===== src/rtl/shift_pkg.sv =====
// Shared types and flag helpers for the shift result stage.
// Optional SHIFT_OVERFLOW_EN adds an overflow flag to the payload.
package shift_pkg;

    localparam int SHIFT_DATA_W = 16;
    localparam int SHIFT_AMT_W  = 8;

    typedef enum logic [1:0] {
        EMPTY = 2'b00,
        ONE   = 2'b01,
        FULL  = 2'b11
    } buf_state_t;

    typedef struct packed {
        logic [SHIFT_DATA_W-1:0] result;
        logic                    zero;
        logic                    carry;
`ifdef SHIFT_OVERFLOW_EN
        logic                    ovf;
`endif
    } shift_res_t;

    // Last bit pushed past the MSB: value[DATA_W - amount] for 1..DATA_W, else 0.
    function automatic logic carry_out(input logic [SHIFT_DATA_W-1:0] value,
                                       input logic [SHIFT_AMT_W-1:0]  amount);
        logic c;
        c = 1'b0;
        for (int i = 1; i <= SHIFT_DATA_W; i++) begin
            if (amount == SHIFT_AMT_W'(i))
                c = value[SHIFT_DATA_W - i];
        end
        return c;
    endfunction

    // Any set bit of the operand discarded by the shift.
    function automatic logic ovf_out(input logic [SHIFT_DATA_W-1:0] value,
                                     input logic [SHIFT_AMT_W-1:0]  amount);
        logic o;
        o = 1'b0;
        if (amount > SHIFT_AMT_W'(SHIFT_DATA_W))
            o = |value;
        for (int i = 1; i <= SHIFT_DATA_W; i++) begin
            if (amount == SHIFT_AMT_W'(i))
                o = |(value >> (SHIFT_DATA_W - i));
        end
        return o;
    endfunction

endpackage


===== src/rtl/shift_result_stage_if.sv =====
// Upstream shifter / downstream writeback bus for shift_result_stage.
// out_ovf exists only when SHIFT_OVERFLOW_EN is defined.
interface shift_result_stage_if #(
    parameter int DATA_W = shift_pkg::SHIFT_DATA_W,
    parameter int AMT_W  = shift_pkg::SHIFT_AMT_W
) ();

    logic              in_valid;
    logic              in_ready;
    logic [DATA_W-1:0] in_value;
    logic [AMT_W-1:0]  in_amount;
    logic [DATA_W-1:0] in_shifted;
    logic              out_valid;
    logic              out_ready;
    logic [DATA_W-1:0] out_result;
    logic              out_zero;
    logic              out_carry;
`ifdef SHIFT_OVERFLOW_EN
    logic              out_ovf;
`endif

    modport slave (
        input  in_valid, in_value, in_amount, in_shifted, out_ready,
        output in_ready, out_valid, out_result, out_zero, out_carry
`ifdef SHIFT_OVERFLOW_EN
        , output out_ovf
`endif
    );

    modport master (
        output in_valid, in_value, in_amount, in_shifted, out_ready,
        input  in_ready, out_valid, out_result, out_zero, out_carry
`ifdef SHIFT_OVERFLOW_EN
        , input out_ovf
`endif
    );

endinterface


===== src/rtl/shift_skid_buf.sv =====
// Generic 2-entry valid/ready skid buffer; main entry drives the outputs,
// skid entry catches the push that lands while in_ready is still high.
module shift_skid_buf
    import shift_pkg::*;
#(
    parameter int W = 8
) (
    input  logic         clk,
    input  logic         rst_n,
    input  logic         in_valid,
    output logic         in_ready,
    input  logic [W-1:0] in_data,
    output logic         out_valid,
    input  logic         out_ready,
    output logic [W-1:0] out_data
);

    buf_state_t   state;
    logic [W-1:0] main_q;
    logic [W-1:0] skid_q;
    logic         push;
    logic         pop;

    assign push     = in_valid && in_ready;
    assign pop      = out_valid && out_ready;
    assign out_data = main_q;

    always_ff @(posedge clk or negedge rst_n) begin
        if (!rst_n) begin
            state     <= EMPTY;
            in_ready  <= 1'b1;
            out_valid <= 1'b0;
            main_q    <= '0;
            skid_q    <= '0;
        end else begin
            case (state)
                EMPTY: begin
                    if (push) begin
                        main_q    <= in_data;
                        out_valid <= 1'b1;
                        state     <= ONE;
                    end
                end
                ONE: begin
                    if (push && !pop) begin
                        skid_q   <= in_data;
                        in_ready <= 1'b0;
                        state    <= FULL;
                    end else if (push && pop) begin
                        main_q <= in_data;
                    end else if (pop) begin
                        out_valid <= 1'b0;
                        state     <= EMPTY;
                    end
                end
                FULL: begin
                    // in_ready is low here, so only a pop can happen.
                    if (pop) begin
                        main_q   <= skid_q;
                        in_ready <= 1'b1;
                        state    <= ONE;
                    end
                end
                default: begin
                    state     <= EMPTY;
                    in_ready  <= 1'b1;
                    out_valid <= 1'b0;
                end
            endcase
        end
    end

endmodule


===== src/rtl/shift_result_stage.sv =====
// Registered stage after the 16-bit left shifter: derives zero/carry
// (and ovf under SHIFT_OVERFLOW_EN) and hands results to writeback via a skid buffer.
module shift_result_stage
    import shift_pkg::*;
#(
    parameter int DATA_W = SHIFT_DATA_W,
    parameter int AMT_W  = SHIFT_AMT_W
) (
    input  logic                 clk,
    input  logic                 rst_n,
    shift_result_stage_if.slave  bus
);

    shift_res_t        cap;
    shift_res_t        held;
    logic [DATA_W-1:0] shifted;
    logic [AMT_W-1:0]  amount;

    assign shifted = bus.in_shifted;
    assign amount  = bus.in_amount;

    always_comb begin
        cap        = '0;
        cap.result = shifted;
        cap.zero   = (shifted == '0);
        cap.carry  = carry_out(bus.in_value, amount);
`ifdef SHIFT_OVERFLOW_EN
        cap.ovf    = ovf_out(bus.in_value, amount);
`endif
    end

    shift_skid_buf #(
        .W($bits(shift_res_t))
    ) u_buf (
        .clk       (clk),
        .rst_n     (rst_n),
        .in_valid  (bus.in_valid),
        .in_ready  (bus.in_ready),
        .in_data   (cap),
        .out_valid (bus.out_valid),
        .out_ready (bus.out_ready),
        .out_data  (held)
    );

    assign bus.out_result = held.result;
    assign bus.out_zero   = held.zero;
    assign bus.out_carry  = held.carry;
`ifdef SHIFT_OVERFLOW_EN
    assign bus.out_ovf    = held.ovf;
`endif

endmodule


===== src/flat_wrapper.sv =====
// flat-port wrapper written by rule: the top's interface ports become plain ports
module shift_result_stage_flat import shift_pkg::*;
#(
    parameter int DATA_W = SHIFT_DATA_W,
    parameter int AMT_W  = SHIFT_AMT_W
)
  (clk, rst_n, bus_in_valid, bus_in_value, bus_in_amount, bus_in_shifted, bus_out_ready, bus_in_ready, bus_out_valid, bus_out_result, bus_out_zero, bus_out_carry);
  shift_result_stage_if #(.DATA_W(DATA_W), .AMT_W(AMT_W)) bus_i ();
  input  logic clk;
  input  logic rst_n;
  input wire logic [$bits(bus_i.in_valid)-1:0] bus_in_valid;
  input wire logic [$bits(bus_i.in_value)-1:0] bus_in_value;
  input wire logic [$bits(bus_i.in_amount)-1:0] bus_in_amount;
  input wire logic [$bits(bus_i.in_shifted)-1:0] bus_in_shifted;
  input wire logic [$bits(bus_i.out_ready)-1:0] bus_out_ready;
  output wire logic [$bits(bus_i.in_ready)-1:0] bus_in_ready;
  output wire logic [$bits(bus_i.out_valid)-1:0] bus_out_valid;
  output wire logic [$bits(bus_i.out_result)-1:0] bus_out_result;
  output wire logic [$bits(bus_i.out_zero)-1:0] bus_out_zero;
  output wire logic [$bits(bus_i.out_carry)-1:0] bus_out_carry;
  assign bus_i.in_valid = bus_in_valid;
  assign bus_i.in_value = bus_in_value;
  assign bus_i.in_amount = bus_in_amount;
  assign bus_i.in_shifted = bus_in_shifted;
  assign bus_i.out_ready = bus_out_ready;
  assign bus_in_ready = bus_i.in_ready;
  assign bus_out_valid = bus_i.out_valid;
  assign bus_out_result = bus_i.out_result;
  assign bus_out_zero = bus_i.out_zero;
  assign bus_out_carry = bus_i.out_carry;
  shift_result_stage #(.DATA_W(DATA_W), .AMT_W(AMT_W)) u_core (.clk(clk), .rst_n(rst_n), .bus(bus_i));
endmodule

===== config.mk =====
export PLATFORM = ihp-sg13g2
export DESIGN_NAME = shift_result_stage_flat
export DESIGN_NICKNAME = d
export VERILOG_FILES = /design/src/rtl/shift_pkg.sv /design/src/rtl/shift_result_stage_if.sv /design/src/rtl/shift_skid_buf.sv /design/src/rtl/shift_result_stage.sv /design/src/flat_wrapper.sv
export SDC_FILE = /design/constraint.sdc
export NUM_CORES = 1
export LEC_CHECK = 0
export BUFFER_PORTS_ARGS = -buffer_cell sg13g2_buf_2
export CORE_MARGIN = 22
export CORE_UTILIZATION = 51
export CTS_CLUSTER_SIZE = 5
export DETAILED_ROUTE_END_ITERATION = 16
export PLACE_DENSITY = 0.8
export SLEW_MARGIN = 20
export SYNTH_ARGS = -nofsm -noshare
export SYNTH_HDL_FRONTEND = slang
export SYNTH_SLANG_ARGS = --single-unit

===== constraint.sdc =====
create_clock -name clk -period 2.2 [get_ports clk]
set_clock_uncertainty 0.2 [all_clocks]
set_input_delay 0.22 -clock clk [delete_from_list [all_inputs] [get_ports clk]]
set_output_delay 0.22 -clock clk [all_outputs]
set_load 0.05 [all_outputs]

======== Word-level counts from Yosys, hierarchy flattened ========
Index checks and enable logic that the tools add are counted.
storage, ports and cells
  register bits after elaboration ......... 40
  logic and storage cells ................. 82
  bits of input ports ..................... 44
operators by class
  eq/ne operators ......................... 27
  reductions and logical operators ........ 13
  mux-type cells .......................... 35
  bitwise gates (word level) .............. 2
operators with widths
  kind                                                 count
  2-to-1 mux 18 bit                                    4
  equality test 8 x 4 -> 1 bit, second input constant  8
  case mux 18 bit (3 select lines)                     1
  equality test 8 x 3 -> 1 bit, second input constant  4
  2-to-1 mux 1 bit                                     22
  equality test 8 x 2 -> 1 bit, second input constant  2
  logical NOT 16 bit                                   1
  inequality test 2 bit, second input constant         7
  2-to-1 mux 2 bit                                     5
  AND reduction 5 bit                                  2
  equality test 8 x 1 -> 1 bit, second input constant  1
  equality test 8 x 5 -> 1 bit, second input constant  1
  inequality test 3 bit, second input constant         2
  case mux 1 bit (3 select lines)                      2
  case mux 2 bit (3 select lines)                      1
  logical AND 1 bit                                    4
  AND reduction 4 bit                                  1
  AND reduction 3 bit                                  1
  nonzero test 3 bit                                   1
  equality test 2 x 1 -> 1 bit, second input constant  1
  equality test 2 bit, second input constant           1
  logical NOT 2 bit                                    1
  inverter 1 bit                                       2
  AND reduction 2 bit                                  1
  logical NOT 1 bit                                    1

======== Logic depth before layout (Yosys ltp) ========
Gate-level depths: netlist of run 1.
  word-level depth ........................ 20
  gate-level depth with buffers ........... 8
  gate-level depth less buffers ........... 5

======== By module ========
From an unflattened synthesis of run 1, not the netlist that was laid out.
second synthesis, totals
  cell total of the unflattened synthesis .. 213
  area total of the unflattened synthesis .. 3753.9 um2
modules (own cells, without submodules)
  module              cells an instance  seq. area each (um2)  area each (um2)  instances
  shift_skid_buf      183                1959.6                3373.0           1
  shift_result_stage  30                 0.0                   380.9            1

======== Least setup slack after synthesis of run 1 ========
No wires, ideal clock.
  path kind ............................... register to register
  from .................................... reg u_core.u_buf.out_valid
  to ...................................... reg u_core.u_buf.main_q[14], in the netlist u_core.u_buf.out_data[14]
  cell stages (with the launch flop) ...... 7
  library setup time ...................... 0.127 ns
  clock period less this slack ............ 1.234 ns
  setup slack ............................. 0.966 ns
  arrival time ............................ 0.906 ns
  buffers on the path ..................... 2
  path through ............................ dfrbpq_1 -> nand2_1 -> nand2_1 -> o21ai_1 -> buf_2 -> buf_2 -> o21ai_1
between the ends
  cells in the longest elaborated chain, start to end .. 5
  elaborated cells on any way between the ends .. 8
ends and longest elaborated chain
  item                                    line                  source
  start: declaration                      shift_skid_buf.sv:13  output logic out_valid,
  start signal: assignment                shift_skid_buf.sv:32  out_valid <= 1'b0;
  start signal: assignment                shift_skid_buf.sv:40  out_valid <= 1'b1;
  start signal: assignment                shift_skid_buf.sv:52  out_valid <= 1'b0;
  logical AND 1 bit *                     shift_skid_buf.sv:25  assign pop = out_valid && out_ready;
  logical NOT 1 bit                       shift_skid_buf.sv:45  if (push && !pop) begin
  logical AND 1 bit                       shift_skid_buf.sv:45
  inequality test 2 bit (no source line)  n/a
  AND reduction 5 bit (no source line) *  n/a
  end signal: assignment                  shift_skid_buf.sv:39  main_q <= in_data;
  end signal: assignment                  shift_skid_buf.sv:50  main_q <= in_data;
  end signal: assignment                  shift_skid_buf.sv:59  main_q <= skid_q;
  end: declaration                        shift_skid_buf.sv:19  logic [W-1:0] main_q;
Mark *: on every way between the ends. The rest lies on a longest branch, timed or not.
A chain may end at the register's enable or synchronous reset.

======== Worst setup path after layout of run 1 ========
  from .................................... in bus_in_valid
  to ...................................... reg u_core.u_buf.main_q[16], in the netlist u_core.u_buf.out_data[16]
between the ends
  cells in the longest elaborated chain, start to end .. 4
  elaborated cells on any way between the ends .. 7
ends and longest elaborated chain
  item                                         line                                        source
  start: declaration                           flat_wrapper.sv:11                          input wire logic [$bits(bus_i.in_valid)-1:0] bus_in_valid;
  logical AND 1 bit *                          shift_skid_buf.sv:24                        assign push = in_valid && in_ready;
  logical AND 1 bit, on equally long branches  shift_skid_buf.sv:49, shift_skid_buf.sv:45
  inequality test 2 bit (no source line)       n/a
  AND reduction 5 bit (no source line) *       n/a
Marked as above.

==> results of run 1 <==
-- stage by stage --
step / power [mW] / instance area, um2 / std cells / hold slack, ps
2_1_floorplan: 1.93 / 3630 / 195 / 61.7
4_1_cts: 2.52 / 4400 / 279 / 0.410
3_3_place_gp: 2.19 / 4170 / 264 / 70.2
3_5_place_dp: 2.22 / 4170 / 264 / 75.5
6_report: 2.51 / 4520 / 286 / 10.7
5_1_grt: 2.63 / 4520 / 286 / -1.36
-- sequential cells by signal (all words and copies together), names as in the netlist --
signal and count:
u_core.u_buf.in_ready 1, u_core.u_buf.out_data 18, u_core.u_buf.out_valid 1, u_core.u_buf.skid_q 18, u_core.u_buf.state 2
-- how the worst max path moves through the flow --
stage,startpoint,to,slack [ps]
finish,bus_in_valid,u_core.u_buf.out_data[16],510
global route,bus_in_valid,u_core.u_buf.out_data[17],420
CTS,bus_in_valid,u_core.u_buf.out_data[16],510
detailed placement,u_core.u_buf.state[0],u_core.u_buf.out_data[16],630
global placement,u_core.u_buf.state[0],u_core.u_buf.out_data[17],650
floorplan,u_core.u_buf.out_valid,u_core.u_buf.out_data[14],970
-- logic make-up (layout without fill, tap and decap cells) --
family / after synthesis / count (layout)
simple gates: 67 / 67
flops: 40 / 40
mux: 21 / 21
buf+inv: 19 / 110
compound gates: 48 / 48
-- power breakdown --
part           switching, mW  internal, mW  total (mW)
combinational          0.457         0.272       0.729
clock                  0.150         0.150       0.300
sequential             0.100          1.38        1.48
total                  0.708          1.80        2.51
-- metal layers --
metal	up-vias	GRT usage	part of all wire
Metal5	-	0	0
Metal4	0	0	0.011
Metal3	22	0.102	0.47
Metal2	744	0.153	0.52
Metal1	900	-	-
-- area by class of cell --
| cell class | count | area [um2] |
|---|---|---|
| Multi-Input combinational cell | 136 | 1470 |
| Sequential cell | 40 | 1960 |
| Clock buffer | 9 | 131 |
| Fill cell | 352 | 2470 |
| Inverter | 8 | 43.5 |
| Timing Repair Buffer | 93 | 909 |
-- what timing repair did --
action | CTS | global route
hold endpoints to repair | 7 | 7
setup endpoints to repair | 0 | 0
hold buffers | 6 | 7
-- cells in the mapped netlist (4+ instances only) --
master and n:
a21oi_1 22, and2_1 18, buf_2 7, dfrbpq_1 40
inv_1 8, mux2_1 19, nand2_1 24, nand4_1 4
nor2_1 7, nor4_1 5, o21ai_1 22
==> metrics.yaml, run 1 <==
clocking:
  cts_max_level: 3
  cts_tree: "built"
  cts_root_buffer: "buf_4"
  clock-sinks: 40
  numCtsBuffers: 9
  cts_buffer_depth: 2
  path_clk_slew_ps: 40
  cts-resized-gates: 0
  clk_latency_ps: 220
  postCtsSetupBuffers: 0
die:
  row_count: 22
  die_h_um: 128
  nWellTaps: 0
  dieWidth_um: 128
  fp.coreArea_mm2: 0.00699
  die_area_mm2: 0.0165
  design.portCount: 64
  initial_utilization: 0.520
critical_path:
  cp-end-kind: "flip-flop"
  critical-path-top-delay-family: "buffers and inverters"
  worstPathArrival_ps: 1570
  crit_type: "in -> reg"
  cp_max_fo: 8
  r2r_cells: 6
  rr_startpoint: "u_core.u_buf.state[0]"
  path_depth: 9
  setup.worst_path.start_class: "input port"
  cp_data_required_time_ps: 2090
  crit_buf_inv: 4
  reg2reg_slack_ps: 610
  path_cells: "dlygate4sd3_1 -> buf_2 -> nor2b_2 -> and2_1 -> o21ai_1 -> buf_1 -> buf_1 -> nand2_1 -> o21ai_1"
  crit_slowest_cell: "dlygate4sd3_1"
  r2r_end: "u_core.u_buf.out_data[16]"
  cp_slowest_stage_delay_ps: 360
layout:
  nNetsFinal: 332
  layout_commonest_cell: "buf_2"
  n_antenna_cell: 0
  layout_common_cells: "buf_2 (64), dfrbpq_1 (40), nand2_1 (24), o21ai_1 (22), a21oi_1 (22)"
  fin_util: 0.646
  layout-drive-gt1-share: 0.266
  area_growth_pct: 24.4
sta:
  tightest_slew_ps: 439
  hold_violations: 0
  rsz0062_at_grt: "no"
  fin_crit_ps: 1690
  setup_viol: 0
  drv_slew: 0
  fmax_ghz: 0.593
  fin_crit_sh: 0.767
  setup_ws_ps: 513
  max-slew-margin-rel: 0.825
  drv_fanout: 0
  fin_setup_tns_ps: 0
placement:
  dp_hpwl_um: 5740
  gp_congestion: 0.591
  numPortBuffers: 63
  pre_cts_slack_ps: 628
drt:
  metal2_length_um: 3760
  vias_per_cell: 5.83
  wl_per_cell_um: 25.3
  vias: 1666
  drc: 0
  firstDrtPassIters: 4
  postRouteAntennaNets: 0
  wl_metal4_um: 82
  routed_wl_um: 7230
  drt_iter0_drc: 61
  dr_wl_metal3_um: 3390
synthesis:
  postSynthCellCount: 195
  synth_top_area_cell: "dfrbpq_1"
  synthXorXnorAreaFrac: 0
  synth_top_area_frac: 0.540
  synth-simple-area-share: 0.165
  syn_area_mm2: 0.00363
  muxShareOfSynthArea: 0.116
  synth_cell_type_count: 26
  syn_area_per_cell_um2: 18.6
  synth-seq-cells: 40
  ys_seq_area_frac: 0.540
  synth_ff_type: "dfrbpq_1"
  synth_comb_area_leader: "simple AND/OR/NAND/NOR gates"
  ys_top_cells_by_area: "dfrbpq_1 (54%), mux2_1 (9.5%), a21oi_1 (5.5%)"
  syn_nets: 239
  synth_compound_area_frac: 0.124
  ys_warn_count: 1
hold_path:
  worstHoldEndpoint: "u_core.u_buf.skid_q[15]"
  hold_depth: 2
  hold_class: "in -> reg"
  min_from: "bus_in_shifted[13]"
global_routing:
  grt_pass1_vias: 1689
  grt_max_degree: 9
  grt_pass1_wl_um: 10900
  grt.overflow.total: 0
  antenna_found_initial: 0
  grt.total_usage: 0.0622
power_and_ir_drop:
  power_leakage_nw: 183
  max-vdd-ir-drop_v: 0.00233
  powerDensity_mw_per_mm2: 556
run:
  drv_cap: 0
outcome:
  status: "finished, final reports clean"
No activity file was read; power rests on OpenSTA's default activity.
==> inputs of run 2 (changes only) <==
==> constraint.sdc (replaced) <==
create_clock -name clk -period 1.6 [get_ports clk]
set_clock_uncertainty 0.2 [all_clocks]
set_input_delay 0.16 -clock clk [delete_from_list [all_inputs] [get_ports clk]]
set_output_delay 0.16 -clock clk [all_outputs]
set_load 0.05 [all_outputs]
==> metrics.yaml, run 2 (same netlist as run 1, synthesis figures left out) <==
clocking:
  cts_root_buffer: "buf_4"  # unchanged
  cts_max_level: 3  # unchanged
  numCtsBuffers: 9  # unchanged
  path_clk_slew_ps: 40  # about the same
  clock-sinks: 40  # unchanged
  clk_latency_ps: 230  # was 220 ps
  cts_buffer_depth: 2  # unchanged
  cts_tree: "built"  # unchanged
  cts-resized-gates: 0  # unchanged
drt:
  vias_per_cell: 5.91  # was 5.83
  wl_per_cell_um: 25.4  # was 25.3 um
  postRouteAntennaNets: 0  # unchanged
  drt_iter0_drc: 93  # was 61
  routed_wl_um: 7560  # was 7230 um
  vias: 1762  # was 1666
  drc: 0  # unchanged
  firstDrtPassIters: 4  # unchanged
placement:
  post-place-cells: 266  # was 264
  gp_congestion: 0.589  # was 0.591
  numPortBuffers: 63  # unchanged
  dp_hpwl_um: 5630  # was 5740 um
sta:
  fmax_ghz: 0.688
  drv_slew: 0  # unchanged
  max-slew-margin-rel: 0.916  # was 0.825
  fin_crit_sh: 0.908
  tightest_slew_ps: 211  # was 439 ps
  fin_crit_ps: 1450
  hold_violations: 0  # unchanged
  setup_viol: 0  # unchanged
  drv_fanout: 0  # unchanged
  rsz0062_at_grt: "no"  # unchanged
  fin_setup_tns_ps: 0  # unchanged
global_routing:
  grt.overflow.total: 0  # unchanged
  antenna_found_initial: 0  # unchanged
  grt_max_degree: 9  # unchanged
  grt_pass1_vias: 1737  # was 1689
  use_metal2: 0.170  # was 0.153
  grt.total_usage: 0.0645  # was 0.0622
  globalRoutemetal3Util: 0.0975  # was 0.102
  grt_busiest_layer: "Metal2"  # unchanged
  grt_pass1_wl_um: 11200  # was 10900 um
  grt_use_metal4: 0  # unchanged
die:
  nWellTaps: 0  # unchanged
  dieWidth_um: 128  # unchanged
  row_count: 22  # unchanged
  fp.coreArea_mm2: 0.00699  # unchanged
  die_h_um: 128  # unchanged
  die_area_mm2: 0.0165  # unchanged
  design.portCount: 64  # unchanged
  initial_utilization: 0.520  # unchanged
power_and_ir_drop:
  powerDensity_mw_per_mm2: 719  # was 556 mW/mm2
  max-vdd-ir-drop_v: 0.00399  # was 0.00233 V
  power_leakage_nw: 182  # was 183 nW
layout:
  nNetsFinal: 344  # was 332
  area_growth_pct: 28.9  # was 24.4%
  layout-drive-gt1-share: 0.265  # was 0.266
  finalNonFillerCells: 298  # was 286
  layout_common_cells: "buf_2 (67), dfrbpq_1 (40), nand2_1 (24), o21ai_1 (22), a21oi_1 (22)"  # was buf_2 (64), dfrbpq_1 (40), nand2_1 (24), o21ai_1 (22), a21oi_1 (22)
  nFillCells: 317  # was 352
  fin_util: 0.670  # was 0.646
  n_antenna_cell: 0  # unchanged
  layout_commonest_cell: "buf_2"  # unchanged
hold_path:
  min_from: "bus_in_amount[2]"  # was bus_in_shifted[13]
  hold_class: "in -> reg"  # unchanged
critical_path:
  crit_type: "in -> reg"  # unchanged
  worstPathArrival_ps: 1350  # was 1570 ps
  rr_startpoint: "u_core.u_buf.state[0]"  # unchanged
  crit_slowest_cell: "dlygate4sd3_1"  # unchanged
  path_common_cell: "nand2_1"
  cp_slowest_stage_delay_ps: 360  # about the same
  cp_data_required_time_ps: 1500  # was 2090 ps
  cp_max_fo: 7  # was 8
  cp-end-kind: "flip-flop"  # unchanged
  setup.worst_path.start_class: "input port"  # unchanged
  path_cells: "dlygate4sd3_1 -> buf_2 -> nand2_1 -> nand2_1 -> o21ai_1 -> buf_2 -> buf_1 -> nand2_1 -> o21ai_1"  # was dlygate4sd3_1 -> buf_2 -> nor2b_2 -> and2_1 -> o21ai_1 -> buf_1 -> buf_1 -> nand2_1 -> o21ai_1
  critPathLaunch: "bus_out_ready"  # was bus_in_valid
run:
  drv_cap: 0  # unchanged
outcome:
  status: "finished, final reports clean"  # unchanged
[run 2: cell count changes in the layout (fill, tap and decap cells not counted)]
cell,change
buf_1,+1
buf_2,+3
dlygate4sd3_1,+8
[run 2: layout make-up]
type,instances,area [um2],share of cell area
clock buffer,9,131,0.0279
timing repair buffer,105,1070,0.229
sequential,40,1960,0.419
multi-input combinational,136,1470,0.315
inverter,8,43.5,0.00930
[run 2: layer usage]
layer | routed length (um) | part of all wire | up-vias
Metal1 | - | - | 924
Metal2 | 4020 | 0.53 | 806
Metal3 | 3440 | 0.46 | 32
Metal4 | 102 | 0.013 | 0
Metal5 | 0 | 0 | -
[run 2: final timing paths]
kind / endpoint / slack (ps) / cells after the start
setup / recovery: u_core.u_buf.out_data[4] / 150 / 9
hold / removal: u_core.u_buf.skid_q[0] / 80 / 4
setup reg to reg: u_core.u_buf.out_data[5] / 230 / 6
hold reg to reg: u_core.u_buf.out_data[15] / 80 / 2
max in group asynchronous: u_core.u_buf.out_data[13] / 460 / 4
min in group asynchronous: u_core.u_buf.skid_q[16] / 320 / 2
[run 2: where the power goes]
group,internal (mW),switching (mW)
Sequential,1.87,0.118
Clock,0.206,0.206
Combinational,0.373,0.599
Total,2.44,0.923
[run 2: worst max-delay path: cells and delay by family]
kind	cells	cell delay [ps]
AND/OR/NAND/NOR	3	310
AO/OA/AOI/OAI	2	120
buffers and inverters	4	750
[run 2: timing repair]
action,in CTS,in global routing
endpoints found under the setup margin,0,17
endpoints found under the hold margin,32,0
hold buffers,21,0
setup buffers,0,2
[run 2: through the flow]
step | total power [mW] | hold slack (ps) | area (um2) | setup slack [ps]
floorplan | 2.65 | 57.0 | 3630 | 366
global placement | 2.91 | 72.7 | 4190 | 212
detailed placement | 2.94 | 75.2 | 4190 | 171
CTS | 3.38 | 73.6 | 4660 | 22.4
global route | 3.51 | 99.7 | 4680 | 46.0
finish | 3.37 | 80.9 | 4680 | 147
==> inputs of run 3 (changes only) <==
--- a/config.mk
+++ b/config.mk
@@ -5,12 +5,12 @@
 export SDC_FILE = /design/constraint.sdc
 export NUM_CORES = 1
 export LEC_CHECK = 0
-export BUFFER_PORTS_ARGS = -buffer_cell sg13g2_buf_2
 export CORE_MARGIN = 22
 export CORE_UTILIZATION = 51
 export CTS_CLUSTER_SIZE = 5
 export DETAILED_ROUTE_END_ITERATION = 16
-export PLACE_DENSITY = 0.8
+export DONT_BUFFER_PORTS = 1
+export PLACE_DENSITY = 0.69
 export SLEW_MARGIN = 20
 export SYNTH_ARGS = -nofsm -noshare
 export SYNTH_HDL_FRONTEND = slang
==> metrics.yaml, run 3 (same netlist as run 1, synthesis figures left out) <==
die:
  initial_utilization: 0.520  # unchanged
  fp.coreArea_mm2: 0.00699  # unchanged
  design.portCount: 64  # unchanged
  die_area_mm2: 0.0165  # unchanged
  dieWidth_um: 128  # unchanged
  row_count: 22  # unchanged
  die_h_um: 128  # unchanged
  nWellTaps: 0  # unchanged
global_routing:
  grt_pass1_wl_um: 10600  # was 11200 um
  grt_pass1_vias: 1535  # was 1737
  grt.overflow.total: 0  # unchanged
  grt_max_degree: 41  # was 9
  use_metal2: 0.154  # was 0.170
  globalRoutemetal3Util: 0.0962  # was 0.0975
  grt_use_metal4: 0  # unchanged
  grt_busiest_layer: "Metal2"  # unchanged
  antenna_found_initial: 0  # unchanged
  grt.total_usage: 0.0608  # was 0.0645
drt:
  postRouteAntennaNets: 0  # unchanged
  vias: 1498  # was 1762
  dr_wl_metal3_um: 3140  # was 3440 um
  metal2_length_um: 3680  # was 4020 um
  vias_per_cell: 6.43  # was 5.91
  drc: 0  # unchanged
  drt_iter0_drc: 87  # was 93
  firstDrtPassIters: 4  # unchanged
  wl_per_cell_um: 29.6  # was 25.4 um
  wl_metal4_um: 76  # was 102 um
  routed_wl_um: 6900  # was 7560 um
critical_path:
  cp_data_required_time_ps: 1500  # about the same
  setup.worst_path.start_class: "input port"  # unchanged
  cp_max_fo: 7  # unchanged
  cp-end-kind: "flip-flop"  # unchanged
  worstPathArrival_ps: 1310  # was 1350 ps
  crit_type: "in -> reg"  # unchanged
layout:
  layout_commonest_cell: "dfrbpq_1"  # was buf_2
  nNetsFinal: 279  # was 344
  layout-drive-gt1-share: 0.0601  # was 0.265
  fin_util: 0.593  # was 0.670
  n_antenna_cell: 0  # unchanged
  layout_common_cells: "dfrbpq_1 (40), nand2_1 (24), o21ai_1 (22), a21oi_1 (22), dlygate4sd3_1 (22)"  # was buf_2 (67), dfrbpq_1 (40), nand2_1 (24), o21ai_1 (22), a21oi_1 (22)
  area_growth_pct: 14.1  # was 28.9%
  design_area_mm2: 0.00414  # was 0.00468 mm2
sta:
  hold_violations: 0  # unchanged
  max-slew-margin-rel: 0.892  # was 0.916
  fin_crit_sh: 0.881  # was 0.908
  fmax_ghz: 0.709  # was 0.688 GHz
  rsz0062_at_grt: "no"  # unchanged
  tightest_slew_ps: 272  # was 211 ps
  fin_setup_tns_ps: 0  # unchanged
  fin_crit_ps: 1410  # was 1450 ps
  drv_fanout: 1  # was 0
  setup_viol: 0  # unchanged
  drv_slew: 0  # unchanged
clocking:
  path_clk_slew_ps: 40  # about the same
  cts_buffer_depth: 2  # unchanged
  clk_latency_ps: 220  # was 230 ps
  cts_max_level: 3  # unchanged
  numCtsBuffers: 9  # unchanged
  clock-sinks: 40  # unchanged
  cts_tree: "built"  # unchanged
  cts-resized-gates: 0  # unchanged
  postCtsSetupBuffers: 0  # unchanged
  cts_root_buffer: "buf_4"  # unchanged
placement:
  gp_congestion: 0.642  # was 0.589
  numPortBuffers: 0  # was 63
  placed_cell_area_mm2: 0.00361  # was 0.00419 mm2
  dp_hpwl_um: 5380  # was 5630 um
power_and_ir_drop:
  power_leakage_nw: 206  # was 182 nW
  max-vdd-ir-drop_v: 0.00468  # was 0.00399 V
  powerDensity_mw_per_mm2: 800  # was 719 mW/mm2
outcome:
  failed_checks: "fanout limit"
  status: "finished, violations left"  # was finished, final reports clean
hold_path:
  hold_class: "in -> reg"  # unchanged
run:
  drv_cap: 0  # unchanged
-- run 3: cell count changes in the layout (fill, tap and decap cells not counted) --
cell / change
buf_1: -1
dlygate4sd3_1: +1
buf_2: -67
buf_16: +1
buf_4: +1
-- run 3: where the power goes --
group / internal, mW / switching [mW]
combinational: 0.263 / 0.247
sequential: 1.90 / 0.485
clock: 0.206 / 0.211
total: 2.37 / 0.943
-- run 3: final timing paths --
kind | cells after the start | to | slack, ps | start
max | 5 | u_core.u_buf.skid_q[3] | 190 | bus_in_valid
min | 3 | u_core.u_buf.skid_q[0] | 40 | bus_out_ready
max reg2reg | 6 | u_core.u_buf.out_data[13] | 270 | u_core.u_buf.state[0]
min reg2reg | 2 | u_core.u_buf.skid_q[1] | 90 | u_core.u_buf.skid_q[1]
max in group asynchronous | 2 | u_core.u_buf.skid_q[14] | 770 | rst_n
min in group asynchronous | 2 | u_core.u_buf.state[0] | 390 | rst_n
-- run 3: what timing repair did --
action	CTS	global route
endpoints found under the hold margin	78	40
hold buffers	21	2
endpoints found under the setup margin	0	0
-- run 3: area by class of cell --
| type | count | area [um2] |
|---|---|---|
| flip-flops and latches | 40 | 1960 |
| clock buffers | 9 | 131 |
| repair buffers | 40 | 535 |
| inverters | 8 | 43.5 |
| fillers | 358 | 2840 |
| multi-input cells | 136 | 1470 |
-- run 3: per-layer routing --
| layer | vias up | part of all wire |
|---|---|---|
| Metal1 | 795 | - |
| Metal2 | 681 | 0.53 |
| Metal3 | 22 | 0.46 |
| Metal4 | 0 | 0.011 |
| Metal5 | - | 0 |
-- run 3: stage by stage --
stage | power (mW) | setup WS (ps) | hold WS (ps) | instances
floorplan | 2.65 | 366 | 57.0 | 195
global placement | 2.84 | 373 | 73.1 | 201
detailed placement | 2.87 | 308 | 77.4 | 201
CTS | 3.33 | 200 | -151 | 231
global route | 3.46 | 125 | 48.4 | 233
finish | 3.32 | 190 | 35.7 | 233
-- run 3: critical path, stage by stage --
cell	delay, ps
dlygate4sd3_1	360
nor2b_2	140
nand4_1	250
buf_1	230
mux2_1	170
